===== config.mk =====
export PLATFORM = ihp-sg13g2
export DESIGN_NAME = issue_scheduler
export DESIGN_NICKNAME = d
export VERILOG_FILES = /design/src/rtl/cpu_pkg.sv /design/src/rtl/reg_scoreboard.sv /design/src/rtl/issue_scheduler.sv
export SDC_FILE = /design/constraint.sdc
export NUM_CORES = 1
export LEC_CHECK = 0
export ABC_AREA = 1
export BUFFER_PORTS_ARGS = -buffer_cell sg13g2_buf_2
export CORE_ASPECT_RATIO = 0.9
export CORE_MARGIN = 25
export CORE_UTILIZATION = 50
export DETAILED_ROUTE_END_ITERATION = 8
export PLACE_DENSITY = 0.88
export SYNTH_ARGS = -nofsm -noshare
export SYNTH_HDL_FRONTEND = slang
export SYNTH_HIERARCHICAL = 1
export SYNTH_SLANG_ARGS = --single-unit

===== constraint.sdc =====
create_clock -name clk -period 5.3 [get_ports clk]
set_clock_uncertainty 0.05 [all_clocks]
set_input_delay 0.53 -clock clk [delete_from_list [all_inputs] [get_ports clk]]
set_output_delay 0.53 -clock clk [all_outputs]
set_load 0.05 [all_outputs]

===== src/rtl/cpu_pkg.sv =====
// Shared CPU definitions: register/FU counts, decoded-instruction record and
// the issue scheduler state encoding.
package cpu_pkg;

  localparam int unsigned NUM_REGS = 16;
  localparam int unsigned NUM_FU   = 16;
  localparam int unsigned REG_W    = 4;
  localparam int unsigned FU_W     = 4;

  typedef struct packed {
    logic [2*REG_W-1:0] readregs;
    logic [1:0]         read_ena;
    logic [REG_W-1:0]   writereg;
    logic               write_ena;
    logic [7:0]         flagouts;
    logic [FU_W-1:0]    fuid;
    logic               halt;
  } dec_instr_t;

  typedef enum logic [1:0] {
    S_RUN,
    S_DRAIN,
    S_HALTED
  } sched_state_e;

endpackage


===== src/rtl/reg_scoreboard.sv =====
// Register scoreboard: one pending-write bit per register, issue-set has
// priority over a same-cycle writeback clear of the same register.
module reg_scoreboard
  import cpu_pkg::*;
(
  input  logic                clk,
  input  logic                rst,
  input  logic                set_en,
  input  logic [REG_W-1:0]    set_reg,
  input  logic                wb_valid,
  input  logic [REG_W-1:0]    wb_reg,
  output logic [NUM_REGS-1:0] busy,
  output logic [NUM_REGS-1:0] eff_busy,
  output logic [NUM_REGS-1:0] busy_next
);

  logic [NUM_REGS-1:0] busy_q, busy_d;
  logic [NUM_REGS-1:0] clr_mask, set_mask;

  always_comb begin
    clr_mask = '0;
    set_mask = '0;
    if (wb_valid) clr_mask[wb_reg] = 1'b1;
    if (set_en)   set_mask[set_reg] = 1'b1;
    eff_busy = busy_q & ~clr_mask;
    busy_d   = eff_busy | set_mask;
  end

  always_ff @(posedge clk) begin
    if (rst) busy_q <= '0;
    else     busy_q <= busy_d;
  end

  assign busy      = busy_q;
  assign busy_next = busy_d;

endmodule


===== src/rtl/issue_scheduler.sv =====
// In-order single-entry issue stage: holds one decoded instruction, blocks it
// on RAW/WAW scoreboard hazards and drains the machine on a halt instruction.
module issue_scheduler
  import cpu_pkg::*;
(
  input  logic        clk,
  input  logic        rst,
  input  logic        in_valid,
  output logic        in_ready,
  input  logic [7:0]  in_readregs,
  input  logic [1:0]  in_read_ena,
  input  logic [3:0]  in_writereg,
  input  logic        in_write_ena,
  input  logic [7:0]  in_flagouts,
  input  logic [3:0]  in_fuid,
  input  logic        in_halt,
  input  logic [15:0] fu_ready,
  output logic        issue_valid,
  output logic [7:0]  issue_readregs,
  output logic [1:0]  issue_read_ena,
  output logic [3:0]  issue_writereg,
  output logic        issue_write_ena,
  output logic [7:0]  issue_flagouts,
  output logic [3:0]  issue_fuid,
  input  logic        wb_valid,
  input  logic [3:0]  wb_reg,
  output logic [15:0] busy_regs,
  output logic        halted,
  output logic [15:0] stall_count
);

  sched_state_e  state_q, state_d;
  logic          hold_valid_q, hold_valid_d;
  dec_instr_t    hold_q, hold_d, in_instr, hold_out;
  logic [15:0]   stall_q, stall_d;
  logic [NUM_REGS-1:0] eff_busy, busy_next;
  logic          hazard, fire, accept;
  logic          accept_ok, can_issue;

  reg_scoreboard u_scoreboard (
    .clk       (clk),
    .rst       (rst),
    .set_en    (fire & hold_q.write_ena),
    .set_reg   (hold_q.writereg),
    .wb_valid  (wb_valid),
    .wb_reg    (wb_reg),
    .busy      (busy_regs),
    .eff_busy  (eff_busy),
    .busy_next (busy_next)
  );

  always_comb begin
    in_instr.readregs  = in_readregs;
    in_instr.read_ena  = in_read_ena;
    in_instr.writereg  = in_writereg;
    in_instr.write_ena = in_write_ena;
    in_instr.flagouts  = in_flagouts;
    in_instr.fuid      = in_fuid;
    in_instr.halt      = in_halt;
  end

  always_comb begin
    hazard = (hold_q.read_ena[0] & eff_busy[hold_q.readregs[3:0]]) |
             (hold_q.read_ena[1] & eff_busy[hold_q.readregs[7:4]]) |
             (hold_q.write_ena   & eff_busy[hold_q.writereg]);
    issue_valid = hold_valid_q & ~hazard & can_issue;
    fire        = issue_valid & fu_ready[hold_q.fuid];
    in_ready    = accept_ok & (~hold_valid_q | fire);
    accept      = in_valid & in_ready;
  end

  // Halt instructions are consumed at accept and never enter the hold register.
  always_comb begin
    hold_valid_d = hold_valid_q;
    hold_d       = hold_q;
    if (fire) hold_valid_d = 1'b0;
    if (accept && !in_halt) begin
      hold_valid_d = 1'b1;
      hold_d       = in_instr;
    end
    stall_d = stall_q;
    if (hold_valid_q && !fire && stall_q != '1) stall_d = stall_q + 16'd1;
  end

  // Drain completes on the edge where the machine becomes empty, so HALTED
  // shows up the cycle after the last writeback.
  always_comb begin
    state_d = state_q;
    case (state_q)
      S_RUN:    if (accept && in_halt) state_d = S_DRAIN;
      S_DRAIN:  if (busy_next == '0 && !hold_valid_d) state_d = S_HALTED;
      S_HALTED: state_d = S_HALTED;
      default:  state_d = S_RUN;
    endcase
  end

  always_ff @(posedge clk) begin
    if (rst) begin
      state_q      <= S_RUN;
      hold_valid_q <= 1'b0;
      hold_q       <= '0;
      stall_q      <= '0;
    end else begin
      state_q      <= state_d;
      hold_valid_q <= hold_valid_d;
      hold_q       <= hold_d;
      stall_q      <= stall_d;
    end
  end

  always_comb begin
    accept_ok = (state_q == S_RUN);
    can_issue = (state_q != S_HALTED);
    halted    = (state_q == S_HALTED);
  end

  always_comb begin
    hold_out        = hold_valid_q ? hold_q : '0;
    issue_readregs  = hold_out.readregs;
    issue_read_ena  = hold_out.read_ena;
    issue_writereg  = hold_out.writereg;
    issue_write_ena = hold_out.write_ena;
    issue_flagouts  = hold_out.flagouts;
    issue_fuid      = hold_out.fuid;
  end

  assign stall_count = stall_q;

endmodule


Yosys cells after proc, flatten, opt, wreduce, memory -nomap -nowiden
Cells that the tools add are included.
Word-level totals
  flip-flop bits (word level): 63
  output and inout bits: 62
  input port bits: 52
Cells by class
  muxes and demuxes: 20
  magnitude comparators: 7
  $add $sub $neg: 1
  equal/unequal tests: 6
  bitwise gates (word level): 17
  reductions and logical operators: 13
Operator list (number)
  16-bit two-way mux: 2
  28-bit two-way mux: 1
  4-bit by 5-bit < comparator with 1-bit output, second input constant: 5
  16-bit by 1-bit adder with 16-bit output, second input constant: 1
  16-bit AND: 1
  1-bit binary-select mux with 4-bit select: 4
  16-bit logical NOT: 1
  16-bit inequality test, second input constant: 1
  16-bit inverter: 1
  16-bit bitwise OR: 1
  1-bit AND: 9
  1-bit demux with 4-bit select: 2
  4-bit by 1-bit >= comparator with 1-bit output, second input constant: 2
  1-bit two-way mux: 8
  1-bit logical AND: 7
  2-bit one-hot mux with 3 select lines: 1
  2-bit two-way mux: 2
  2-bit inequality test, second input constant: 2
  1-bit logical NOT: 3
  1-bit bitwise OR: 3
  2-bit by 1-bit equality test with 1-bit output, second input constant: 1
  2-bit equality test, second input constant: 1
  2-bit logical NOT: 1
  2-bit by 1-bit inequality test with 1-bit output, second input constant: 1
  other kinds (2): 3

Logic depth before layout (Yosys ltp)
Gate-level depths: netlist of the first run.
  depth after elaboration: 25
  depth in mapped cells: 26
  depth with buffers taken out: 26

Cells and area by module
The synthesis of the first run kept the hierarchy.
By module, submodules not included
  issue_scheduler: sequential area each 2253.5 µm², area an instance 5479.5 µm², cells an instance 440, times used 1
  reg_scoreboard: sequential area each 783.8 µm², area an instance 1847.1 µm², cells an instance 147, times used 1

Worst setup path before layout of the first run
No wires, ideal clock.
  path kind: input-to-reg
  from: input port wb_reg[1]
  to: register state_q[0]
  buffers on the path: 0
  arrival time: 2.113 ns
  path slack: 3.010 ns
  stages: 24
  cell sequence: nand2_2 > nor2_2 > nand2_1 > nand2_1 > inv_1 > inv_1 > nand2_1 > nand3_1 > nand2_1 > a21oi_1 > nand2b_1 > nor2b_1 > nor2_1 > nand3_1 > nor2_1 > inv_1 > nor3_2 > nand2_1 > nand2_1 > nor4_1 > and4_1 > nand3_1 > nand2_1 > a21oi_1
Between the ends
  elaborated cells between the ends (all ways): 39
  those cells by class: order compare (2); eq/ne (2); mux (12); bitwise (16); reduce/logical (7)
RTL lines
  start: declaration: line issue_scheduler.sv:26  | input logic [3:0] wb_reg,
  4-bit by 5-bit < comparator with 1-bit output (implied by the code) or 4-bit by 1-bit >= comparator with 1-bit output (tied branches): line reg_scoreboard.sv:23  | if (wb_valid) clr_mask[wb_reg] = 1'b1;
  1-bit logical AND (implied by the code): line reg_scoreboard.sv:23
  1-bit two-way mux (implied by the code): line reg_scoreboard.sv:23
  1-bit demux with 4-bit select (*): line reg_scoreboard.sv:23
  16-bit two-way mux (*): line reg_scoreboard.sv:23
  16-bit inverter (*): line reg_scoreboard.sv:25  | eff_busy = busy_q & ~clr_mask;
  16-bit AND (*): line reg_scoreboard.sv:25
  net eff_busy[2]: line issue_scheduler.sv:36  | logic [NUM_REGS-1:0] eff_busy, busy_next;
  [9 not listed]
  1-bit AND (*): line issue_scheduler.sv:43  | .set_en (fire & hold_q.write_ena),
  16-bit two-way mux (*): line reg_scoreboard.sv:24  | if (set_en) set_mask[set_reg] = 1'b1;
  16-bit bitwise OR (*): line reg_scoreboard.sv:26  | busy_d = eff_busy | set_mask;
  net busy_next[3]: line issue_scheduler.sv:36
  16-bit logical NOT (*): line issue_scheduler.sv:91  | S_DRAIN: if (busy_next == '0 && !hold_valid_d) state_d = S_HALTED;
  1-bit logical AND (*): line issue_scheduler.sv:91
  2-bit inequality test (no line) (*)
  2-bit AND reduction (no line) (*)
  end signal: assignment: line issue_scheduler.sv:104  | state_q <= state_d;
  end: declaration: line issue_scheduler.sv:32  | sched_state_e state_q, state_d;
Mark *: on every way through the listed nets, which the timed path passes. The rest lies on a longest branch. The select of a mux whose other input is x is not followed.
A chain may end at the register's enable or synchronous reset.

Worst setup path in the final report of the first run
  from: input port wb_reg[1]
  to: register hold_q[21] (netlist bit)
Between the ends
  longest elaborated chain between the ends: 20
  elaborated cells between the ends (all ways): 27
  those cells by class: order compare (2); mux (9); bitwise (14); reduce/logical (2)
Ends and longest elaborated chain
  4-bit by 5-bit < comparator with 1-bit output (implied by the code) or 4-bit by 1-bit >= comparator with 1-bit output (tied branches): line reg_scoreboard.sv:23
  1-bit logical AND (implied by the code): line reg_scoreboard.sv:23
  1-bit two-way mux (implied by the code): line reg_scoreboard.sv:23
  1-bit demux with 4-bit select (*): line reg_scoreboard.sv:23
  16-bit two-way mux (*): line reg_scoreboard.sv:23
  16-bit inverter (*): line reg_scoreboard.sv:25
  16-bit AND (*): line reg_scoreboard.sv:25
  net eff_busy[2]: line issue_scheduler.sv:36
  [4 not listed]
  1-bit bitwise OR (*): line issue_scheduler.sv:64  | (hold_q.read_ena[1] & eff_busy[hold_q.readregs[7:4]]) |
  1-bit inverter (*): line issue_scheduler.sv:66  | issue_valid = hold_valid_q & ~hazard & can_issue;
  1-bit AND (*) (2 in series): line issue_scheduler.sv:66
  1-bit AND (*): line issue_scheduler.sv:67  | fire = issue_valid & fu_ready[hold_q.fuid];
  1-bit bitwise OR (*): line issue_scheduler.sv:68  | in_ready = accept_ok & (~hold_valid_q | fire);
  1-bit AND (*): line issue_scheduler.sv:68
  1-bit AND (*): line issue_scheduler.sv:69  | accept = in_valid & in_ready;
  1-bit logical AND (*): line issue_scheduler.sv:77  | if (accept && !in_halt) begin
  end signal: assignment: line issue_scheduler.sv:106  | hold_q <= hold_d;
  end: declaration: line issue_scheduler.sv:34  | dec_instr_t hold_q, hold_d, in_instr, hold_out;
Marks and branches as above.

==> results of run 1 <==
cell families after synthesis:
| logic type | after synthesis | share of synthesized area |
|---|---|---|
| flops | 62 | 0.415 |
| buf+inv | 121 | 0.107 |
| simple gates | 302 | 0.351 |
| compound gates | 99 | 0.123 |
| xor+xnor | 1 | 0.00198 |
| other cells | 2 | 0.00198 |
metal layers:
| metal | GRT usage | wire, microns |
|---|---|---|
| Metal2 | 0.214 | 9260 |
| Metal3 | 0.124 | 7410 |
| Metal4 | 0 | 880 |
| Metal5 | 0 | 20 |
layout by cell type (no fill, tap or decap), types with 4 or more instances in the layout:
cell type | synthesis | final
inv_1 | 95 | 97
nor2_1 | 32 | 32
nor2b_1 | 16 | 16
buf_8 | 0 | 16
nor2b_2 | 11 | 11
nor3_2 | 6 | 6
buf_1 | 9 | 27
nand2_1 | 138 | 138
nand4_1 | 4 | 4
nor2_2 | 10 | 10
buf_2 | 3 | 113
nor3_1 | 8 | 8
nand2b_1 | 18 | 18
tiehi | 2 | 62
nor4_1 | 4 | 4
a21oi_1 | 61 | 61
nand3_1 | 39 | 39
dfrbpq_1 | 62 | 62
inv_4 | 6 | 6
and2_1 | 7 | 7
nand2_2 | 6 | 6
o21ai_1 | 37 | 37
critical path, cell delays in order:
cell	delay (ns)
buf_2	0.09
nand2_2	0.08
nor2_2	0.10
nand2_1	0.10
nand2_1	0.07
inv_1	0.04
inv_1	0.08
nand2_1	0.07
nand2_1	0.04
a21oi_1	0.06
nand2_1	0.04
nand3_1	0.07
nor2b_1	0.09
nor2b_1	0.08
nand3_1	0.15
nand2_2	0.11
nand4_1	0.22
buf_1	0.20
buf_1	0.15
buf_1	0.12
buf_1	0.15
o21ai_1	0.12
a21oi_1	0.06
state kept, by name, summed over array words and instances, names as in the netlist:
| register | flops |
|---|---|
| state_q | 2 |
| hold_q | 27 |
| hold_valid_q | 1 |
| stall_count | 16 |
| u_scoreboard/busy | 16 |
power by group through the flow:
stage / Sequential, uW / Clock, uW / Combinational, uW
3_5_place_dp: 678 / 0 / 129
5_1_grt: 673 / 391 / 145
3_3_place_gp: 677 / 0 / 125
2_1_floorplan: 674 / 0 / 89.9
4_1_cts: 671 / 369 / 130
6_report: 671 / 362 / 131
cell usage after synthesis:
library cell / count
a21oi_1: 61
tiehi: 2
o21ai_1: 37
nor2_1: 32
buf_1: 9
dfrbpq_1: 62
and4_1: 1
inv_1: 95
nor2b_2: 11
nor3_2: 6
nor2b_1: 16
a21oi_2: 1
nand3_1: 39
and2_1: 7
nand2_2: 6
nand3b_1: 1
buf_2: 3
nand4_1: 4
inv_2: 1
nand2_1: 138
nor4_1: 4
nand2b_1: 18
buf_4: 7
nor3_1: 8
inv_4: 6
nor2_2: 10
xnor2_1: 1
nand2b_2: 1
worst max path at each step:
stage | from | end | cells after the start
after floorplan | wb_reg[1] | state_q[0] | 24
after detailed placement | wb_reg[1] | hold_q[21] | 23
after global placement | wb_reg[1] | hold_q[20] | 23
after global routing | wb_reg[1] | hold_q[21] | 23
final | wb_reg[1] | hold_q[21] | 23
after CTS | wb_reg[1] | in_ready | 18
stage by stage:
| step | setup WS, ns | area [sq um] | total power, uW | utilization | instances |
|---|---|---|---|---|---|
| final | 2.63 | 9190 | 1160 | 0.662 | 787 |
| after CTS | 2.65 | 9190 | 1170 | 0.662 | 787 |
| after global routing | 2.33 | 9190 | 1210 | 0.662 | 787 |
| after global placement | 2.47 | 8790 | 802 | 0.633 | 768 |
| after floorplan | 3.01 | 7760 | 764 | - | 647 |
| after detailed placement | 2.33 | 8790 | 807 | 0.633 | 768 |
area by class of cell:
class | instances | area [sq um] | area share
inverters | 102 | 590 | 0.0642
multi-input cells | 402 | 3490 | 0.380
clock buffers | 17 | 392 | 0.0426
repair buffers | 140 | 1220 | 0.133
clock inverters | 2 | 10.9 | 0.00118
flip-flops and latches | 62 | 3040 | 0.330
tie cells | 62 | 450 | 0.0490
==> impl_metrics.toml, run 1 <==
[logic_synthesis]
ys_top_cells_by_area = "dfrbpq_1 41%, nand2_1 14%, a21oi_1 7.6%, inv_1 7.1%, nand3_1 4.8%"
yosysWarnings = 4
synthCells = 587
synth-seq-cells = 62
yosysSeqAreaShare = 0.415
avgSynthCellArea_sq_um = 12.5
synth.distinct_cells = 28
syn_area_sq_mm = 0.00733
netlist.area_leader.share = 0.415
synth_area_leader_cell = "dfrbpq_1"

[worst_setup_path]
critPathRequiredTime_ns = 5.45
critPathKind = "in -> reg"
cp.arrival_ns = 2.82
r2r-end = "hold_q[21]"
cp_max_fo = 8
worst_setup_path_end_kind = "flip-flop"
ff2ff_setup_slack_ns = 2.81
r2r-start = "hold_q[16]"
critPathLaunchType = "input pin"
reg2regPathDepth = 19

[floorplanning]
core-area_sq_mm = 0.0139
start_util = 0.527
rows = 29
fp.dieW_microns = 178
io_pins = 114
n_tap_cell = 0
fp.dieArea_sq_mm = 0.0293
die_h_microns = 165

[status]
failed_checks = "max-fanout violations"
status = "finished, violations left"

[pwr]
swShare = 0.198
pwr-share-seq = 0.577
power_report.internal_total_uw = 933
ir_worst_vdd_uv = 2780
pwr-share-clk = 0.311
switching_power_uw = 231
p_comb_frac = 0.113
p_leak_uw = 0.340
p_per_area_mw_per_mm2 = 127

[clock_network]
clkSinkCount = 62
cts_resized = 0
cts_setup_buffers = 0
insertion_delay_ns = 0.34
clockBufferDepth = 2
cts_tree = "done"
clk_pin_slew_ns = 0.03
cts_max_level = 4
cts_made_buffers = 17
ctsHoldBuffers = 0
cts-root-buf = "buf_4"

[route]
detail-route-antenna-nets = 0
drcViolationCount = 0
wl_per_cell_microns = 22.3
via_per_inst = 5.38
drt-initial-drc-count = 360
dr_total_vias = 4236
first_pass_iters = 5
routed_wl_mm = 17.6

[global_route]
grt_pass1_wl_mm = 27.1
antenna_found_initial = 0
grt_pass1_vias = 4216
grt-ovfl-total = 0
grt_max_degree = 17
grt_usage = 0.0817

[timing]
worst_pin_slew_ns = 0.241
fmax_mhz = 374
period_share = 0.504
setup_violations = 0
slew_headroom = 0.904
drv_fanout = 1
fin_worst_hold_slack_ns = 0.244
rsz0062_at_grt = "no"
tns_ns = 0
slew_violations = 0
period_minus_slack_ns = 2.67
hold_viol_final = 0

[placed_design]
io_buffer_count = 113
hpwl_mm = 14.8
gp_congestion = 0.531

[hold_path]
min_from = "hold_q[5]"
worstHoldPathType = "reg -> reg"
whs_path_depth = 2
min_to = "hold_q[5]"

[job]
cap_violations = 0

[layout]
diodes = 0
drive_above_1_share = 0.219
area_delta_synth_final_pct = 25.5
fin_nets = 839
n_fill_cell = 739
Power figures use the tool's default switching activity.
==> run 2: changes to the inputs <==
Settings changed: PLACE_DENSITY 0.88 to 0.91.
Clock period 5.3 ns to 2.3 ns, I/O delays scaled along.
==> run 2 against run 1 <==
  * The flow still finishes with violations (max-fanout violations)
  * Final cell count increased by 6.2%
  * Cell area grew 5.8%
  * First-iteration DRC count down 14%
  * Non-clock buffer count up 49
  * Sequential power is 130% higher
  * Critical path depth up 6
  * Clock-buffer cell count stayed put
  * Core utilization grew 3.9 points
  * Clock power rose by 130%
  * Hold slack got worse by 0.21 ns
  * Global-route usage grew 0.26 points
  * Routed wire length is 5.0% higher
  * Critical endpoint is now state_q[0]
  * Largest cell class unchanged
  * Largest power group unchanged
==> impl_metrics.toml, run 2 (synthesis gave the netlist of run 1 again) <==
[global_route]
grt-ovfl-total = 0
antenna_found_initial = 0
grt_max_degree = 17
grt_usage = 0.0843
grt_pass1_vias = 4332
grt_pass1_wl_mm = 28.0

[timing]
slew_violations = 0
worst_pin_slew_ns = 0.225
drv_fanout = 1
slew_headroom = 0.910
setup_violations = 0
tns_ns = 0
period_share = 0.941
fmax_mhz = 462
period_minus_slack_ns = 2.16
hold_viol_final = 0

[route]
wl_metal4_microns = 805
wl_metal3_mm = 7.77
drt-initial-drc-count = 309
wl_per_cell_microns = 22.1
wirelength_metal2_mm = 9.85
via_per_inst = 5.30
drcViolationCount = 0
detail-route-antenna-nets = 0
dr_total_vias = 4431
routed_wl_mm = 18.4
first_pass_iters = 4

[layout]
drive_above_1_share = 0.256
final_cell_mix = "128 x nand2_1, 119 x buf_2, 90 x inv_1"
diodes = 0
multi_input_area_sq_mm = 0.00358
regMostFlops = "hold_q"
regArea_sq_mm = 0.00304
final_area_sq_mm = 0.00973
area_delta_synth_final_pct = 32.8
largest_reg_flops = 27
final_common_cell = "nand2_1"
fin_nets = 888
fin_util = 0.700
n_fill_cell = 688

[status]
failed_checks = "max-fanout violations"
status = "finished, violations left"

[hold_path]
min_from = "rst"
whs_path_depth = 2
min_to = "stall_count[6]"
worstHoldPathType = "in -> reg"

[worst_setup_path]
cp_max_fo = 6
ff2ff_setup_slack_ns = 0.17
critPathLaunchType = "input pin"
cpPeakStageDelay_ns = 0.14
slowest_stage = "nand3_1"
critPathRequiredTime_ns = 2.45
worst_setup_path_end_kind = "flip-flop"
cp.arrival_ns = 2.32
critPathKind = "in -> reg"
r2r-end = "state_q[0]"
r2r-start = "u_scoreboard/busy[5]"
reg2regPathDepth = 22
critPathMostFrequentCell = "nand2_1"

[floorplanning]
core-area_sq_mm = 0.0139
rows = 29
fp.dieW_microns = 178
fp.dieArea_sq_mm = 0.0293
n_tap_cell = 0
die_h_microns = 165
start_util = 0.527
io_pins = 114

[pwr]
ir_worst_vdd_uv = 6110
p_leak_uw = 0.320
p_per_area_mw_per_mm2 = 279

[clock_network]
cts_tree = "done"
clk_pin_slew_ns = 0.03
cts_max_level = 4
clockBufferDepth = 2
cts_made_buffers = 17
insertion_delay_ns = 0.33
cts-root-buf = "buf_4"
clkSinkCount = 62

[placed_design]
placed_area_sq_mm = 0.00914
io_buffer_count = 113
gp_congestion = 0.533
hpwl_mm = 15.4

[job]
cap_violations = 0
## run 2: cell types whose count changed in the layout (fill, tap and decap cells not counted), moves of 3 or more
cell	previous run	this run
nand2_1	138	128
buf_1	27	62
dfrbpq_1	62	59
inv_1	97	90
dfrbpq_2	0	3
buf_2	113	119
nor4_1	4	1
nand2_2	6	16
buf_4	1	8
inv_2	1	8
nor4_2	0	3
## run 2: repair_timing
action	4_1_cts	5_1_grt
gates resized for setup	0	41
endpoints found under the setup margin	0	3
setup buffers	0	4
hold buffers	0	0
## run 2: cell type report
class | instances | area share
tie | 62 | 0.0463
multi-input combinational | 402 | 0.368
sequential | 62 | 0.313
clock buffer | 17 | 0.0403
clock inverter | 2 | 0.00112
timing repair buffer | 189 | 0.170
inverter | 102 | 0.0619
## run 2: critical path, delay by kind of cell
family                 cells  cell delay [ns]
buffers and inverters      6             0.47
AND/OR/NAND/NOR           22             1.58
AO/OA/AOI/OAI              1             0.07
## run 2: through the flow
stage	hold WS, ns	setup WS, ns	power [uW]	cells
4_1_cts	0.0171	0.0818	2710	832
3_5_place_dp	0.232	-0.193	1870	813
3_3_place_gp	0.225	-0.0322	1860	813
6_report	0.0326	0.136	2720	836
5_1_grt	0.0153	-0.0245	2820	836
2_1_floorplan	0.216	0.310	1760	647
## run 2: worst max-delay path by stage
| stage | startpoint | end | slack, ns | cells after the start |
|---|---|---|---|---|
| floorplan | wb_reg[1] | state_q[0] | 0.31 | 24 |
| global placement | wb_reg[1] | state_q[0] | -0.03 | 26 |
| detailed placement | wb_reg[1] | state_q[0] | -0.19 | 26 |
| CTS | wb_reg[1] | in_ready | 0.08 | 20 |
| global route | wb_valid | state_q[0] | -0.02 | 25 |
| finish | wb_valid | state_q[0] | 0.14 | 29 |
## run 2: per-layer routing
metal | global-route usage | up-vias | part of all wire
Metal1 | - | 2321 | -
Metal2 | 0.215 | 1958 | 0.53
Metal3 | 0.130 | 146 | 0.42
Metal4 | 0.00312 | 6 | 0.044
Metal5 | 0 | - | 0.00049
## run 2: power breakdown
group	switching, uW	internal (uW)
clock network	314	526
registers	28.4	1520
logic	204	125
total	547	2170
==> run 3: changes to the inputs <==
Settings changed: CORE_UTILIZATION 50 to 42, PLACE_DENSITY 0.91 to 0.8.
==> run 3 against run 2 <==
  * Critical endpoint is now in_ready
  * Clock power up 69%
  * Worst setup slack gained 0.033 ns
  * Sequential share of layout area shrank 0.42 points
  * The run still ends with max-fanout violations unresolved
==> impl_metrics.toml, run 3 (synthesis gave the netlist of run 1 again) <==
[route]
first_pass_iters = 4
via_per_inst = 5.06
drt-initial-drc-count = 311
wl_per_cell_microns = 21.4
routed_wl_mm = 17.6
drcViolationCount = 0
detail-route-antenna-nets = 0
dr_total_vias = 4152

[global_route]
grt_max_degree = 17
antenna_found_initial = 0
grt_usage = 0.0711
grt_pass1_wl_mm = 27.0
grt_pass1_vias = 4234
grt-ovfl-total = 0

[layout]
final_cell_mix = "137 x nand2_1, 116 x buf_2, 97 x inv_1"
fin_nets = 873
area_delta_synth_final_pct = 34.4
largest_reg_flops = 27
n_fill_cell = 987
final_common_cell = "nand2_1"
diodes = 0
drive_above_1_share = 0.224
fin_util = 0.587
regMostFlops = "hold_q"

[timing]
layout_setup_ws_ns = 0.169
period_minus_slack_ns = 2.13
slew_violations = 0
setup_violations = 0
rsz0062_at_grt = "no"
drv_fanout = 1
worst_pin_slew_ns = 0.191
period_share = 0.927
fin_worst_hold_slack_ns = 0.0529
fmax_mhz = 469
slew_headroom = 0.924
tns_ns = 0
hold_viol_final = 0

[worst_setup_path]
cp_top_family = "simple AND/OR/NAND/NOR gates"
cpPeakStageDelay_ns = 0.13
critPathKind = "in -> out"
critPathRequiredTime_ns = 2.02
cp.arrival_ns = 1.85
crit_buf_inv = 6
critPathLaunchType = "input pin"
worst_setup_path_end_kind = "output pin"
cp_cell_sequence = "buf_2 > nand2_2 > nor2_2 > nand2_1 > nand2_1 > inv_1 > inv_1 > nand2_1 > nand2_1 > a21oi_1 > nand2_1 > nand3_1 > nor2b_1 > nor2b_1 > nand3_1 > buf_1 > nand2_2 > buf_2 > and2_1 > buf_4"
critPathMostFrequentCell = "nand2_1"
slowest_stage = "buf_4"
cp_max_fo = 6

[floorplanning]
rows = 32
core-area_sq_mm = 0.0168
io_pins = 114
n_tap_cell = 0
fp.dieW_microns = 189
start_util = 0.437
fp.dieArea_sq_mm = 0.0332
die_h_microns = 175

[clock_network]
cts-root-buf = "buf_8"
cts_tree = "done"
cts_max_level = 4
clkSinkCount = 62
clk_pin_slew_ns = 0.03
clockBufferDepth = 2
insertion_delay_ns = 0.29
cts_made_buffers = 17

[placed_design]
place_ws_ns = -0.0515
gp_congestion = 0.509
hpwl_mm = 14.7
io_buffer_count = 113

[pwr]
p_leak_uw = 0.480
p_per_area_mw_per_mm2 = 333
ir_worst_vdd_uv = 4470
total_power_uw = 3280

[job]
cap_violations = 0

[status]
failed_checks = "max-fanout violations"
status = "finished, violations left"

[hold_path]
worstHoldPathType = "in -> reg"
[run 3: cell type report]
| type | instances | area (sq um) | share of cell area |
|---|---|---|---|
| Multi-Input combinational cell | 402 | 3520 | 0.357 |
| Sequential cell | 62 | 3040 | 0.309 |
| Timing Repair Buffer | 174 | 1500 | 0.152 |
| Clock buffer | 17 | 749 | 0.0761 |
| Inverter | 102 | 590 | 0.0599 |
| Tie cell | 62 | 450 | 0.0457 |
| Clock inverter | 2 | 10.9 | 0.00111 |
[run 3: through the flow]
step	area, sq um	std cells
after floorplan	7760	647
after global routing	9850	821
after CTS	9810	821
final	9850	821
after global placement	9050	802
after detailed placement	9050	802
[run 3: path summary, 6_finish.rpt]
check	from	cells past startpoint	endpoint	slack [ns]
worst max register to register	hold_q[3]	18	state_q[0]	0.23
worst min-delay path	rst	2	stall_count[6]	0.05
worst min register to register	hold_q[6]	2	hold_q[6]	0.24
worst max-delay path	wb_reg[1]	20	in_ready	0.17
[run 3: metal layers]
metal,vias to the layer above,GRT usage,wire length (microns),share of wire
Metal4,0,0,528,0.030
Metal1,2299,-,-,-
Metal5,-,0,0,0
Metal2,1771,0.183,9560,0.54
Metal3,82,0.110,7470,0.43
[run 3: where the power goes]
group | total, uW | internal, uW | switching (uW)
Sequential | 1550 | 1520 | 29.9
Combinational | 309 | 115 | 194
Clock | 1420 | 1040 | 384
[run 3: timing repair]
| action | CTS | global route |
|---|---|---|
| setup buffers | 0 | 0 |
| gates resized for setup | 0 | 9 |
| hold buffers | 0 | 0 |
| setup endpoints to repair | 0 | 3 |
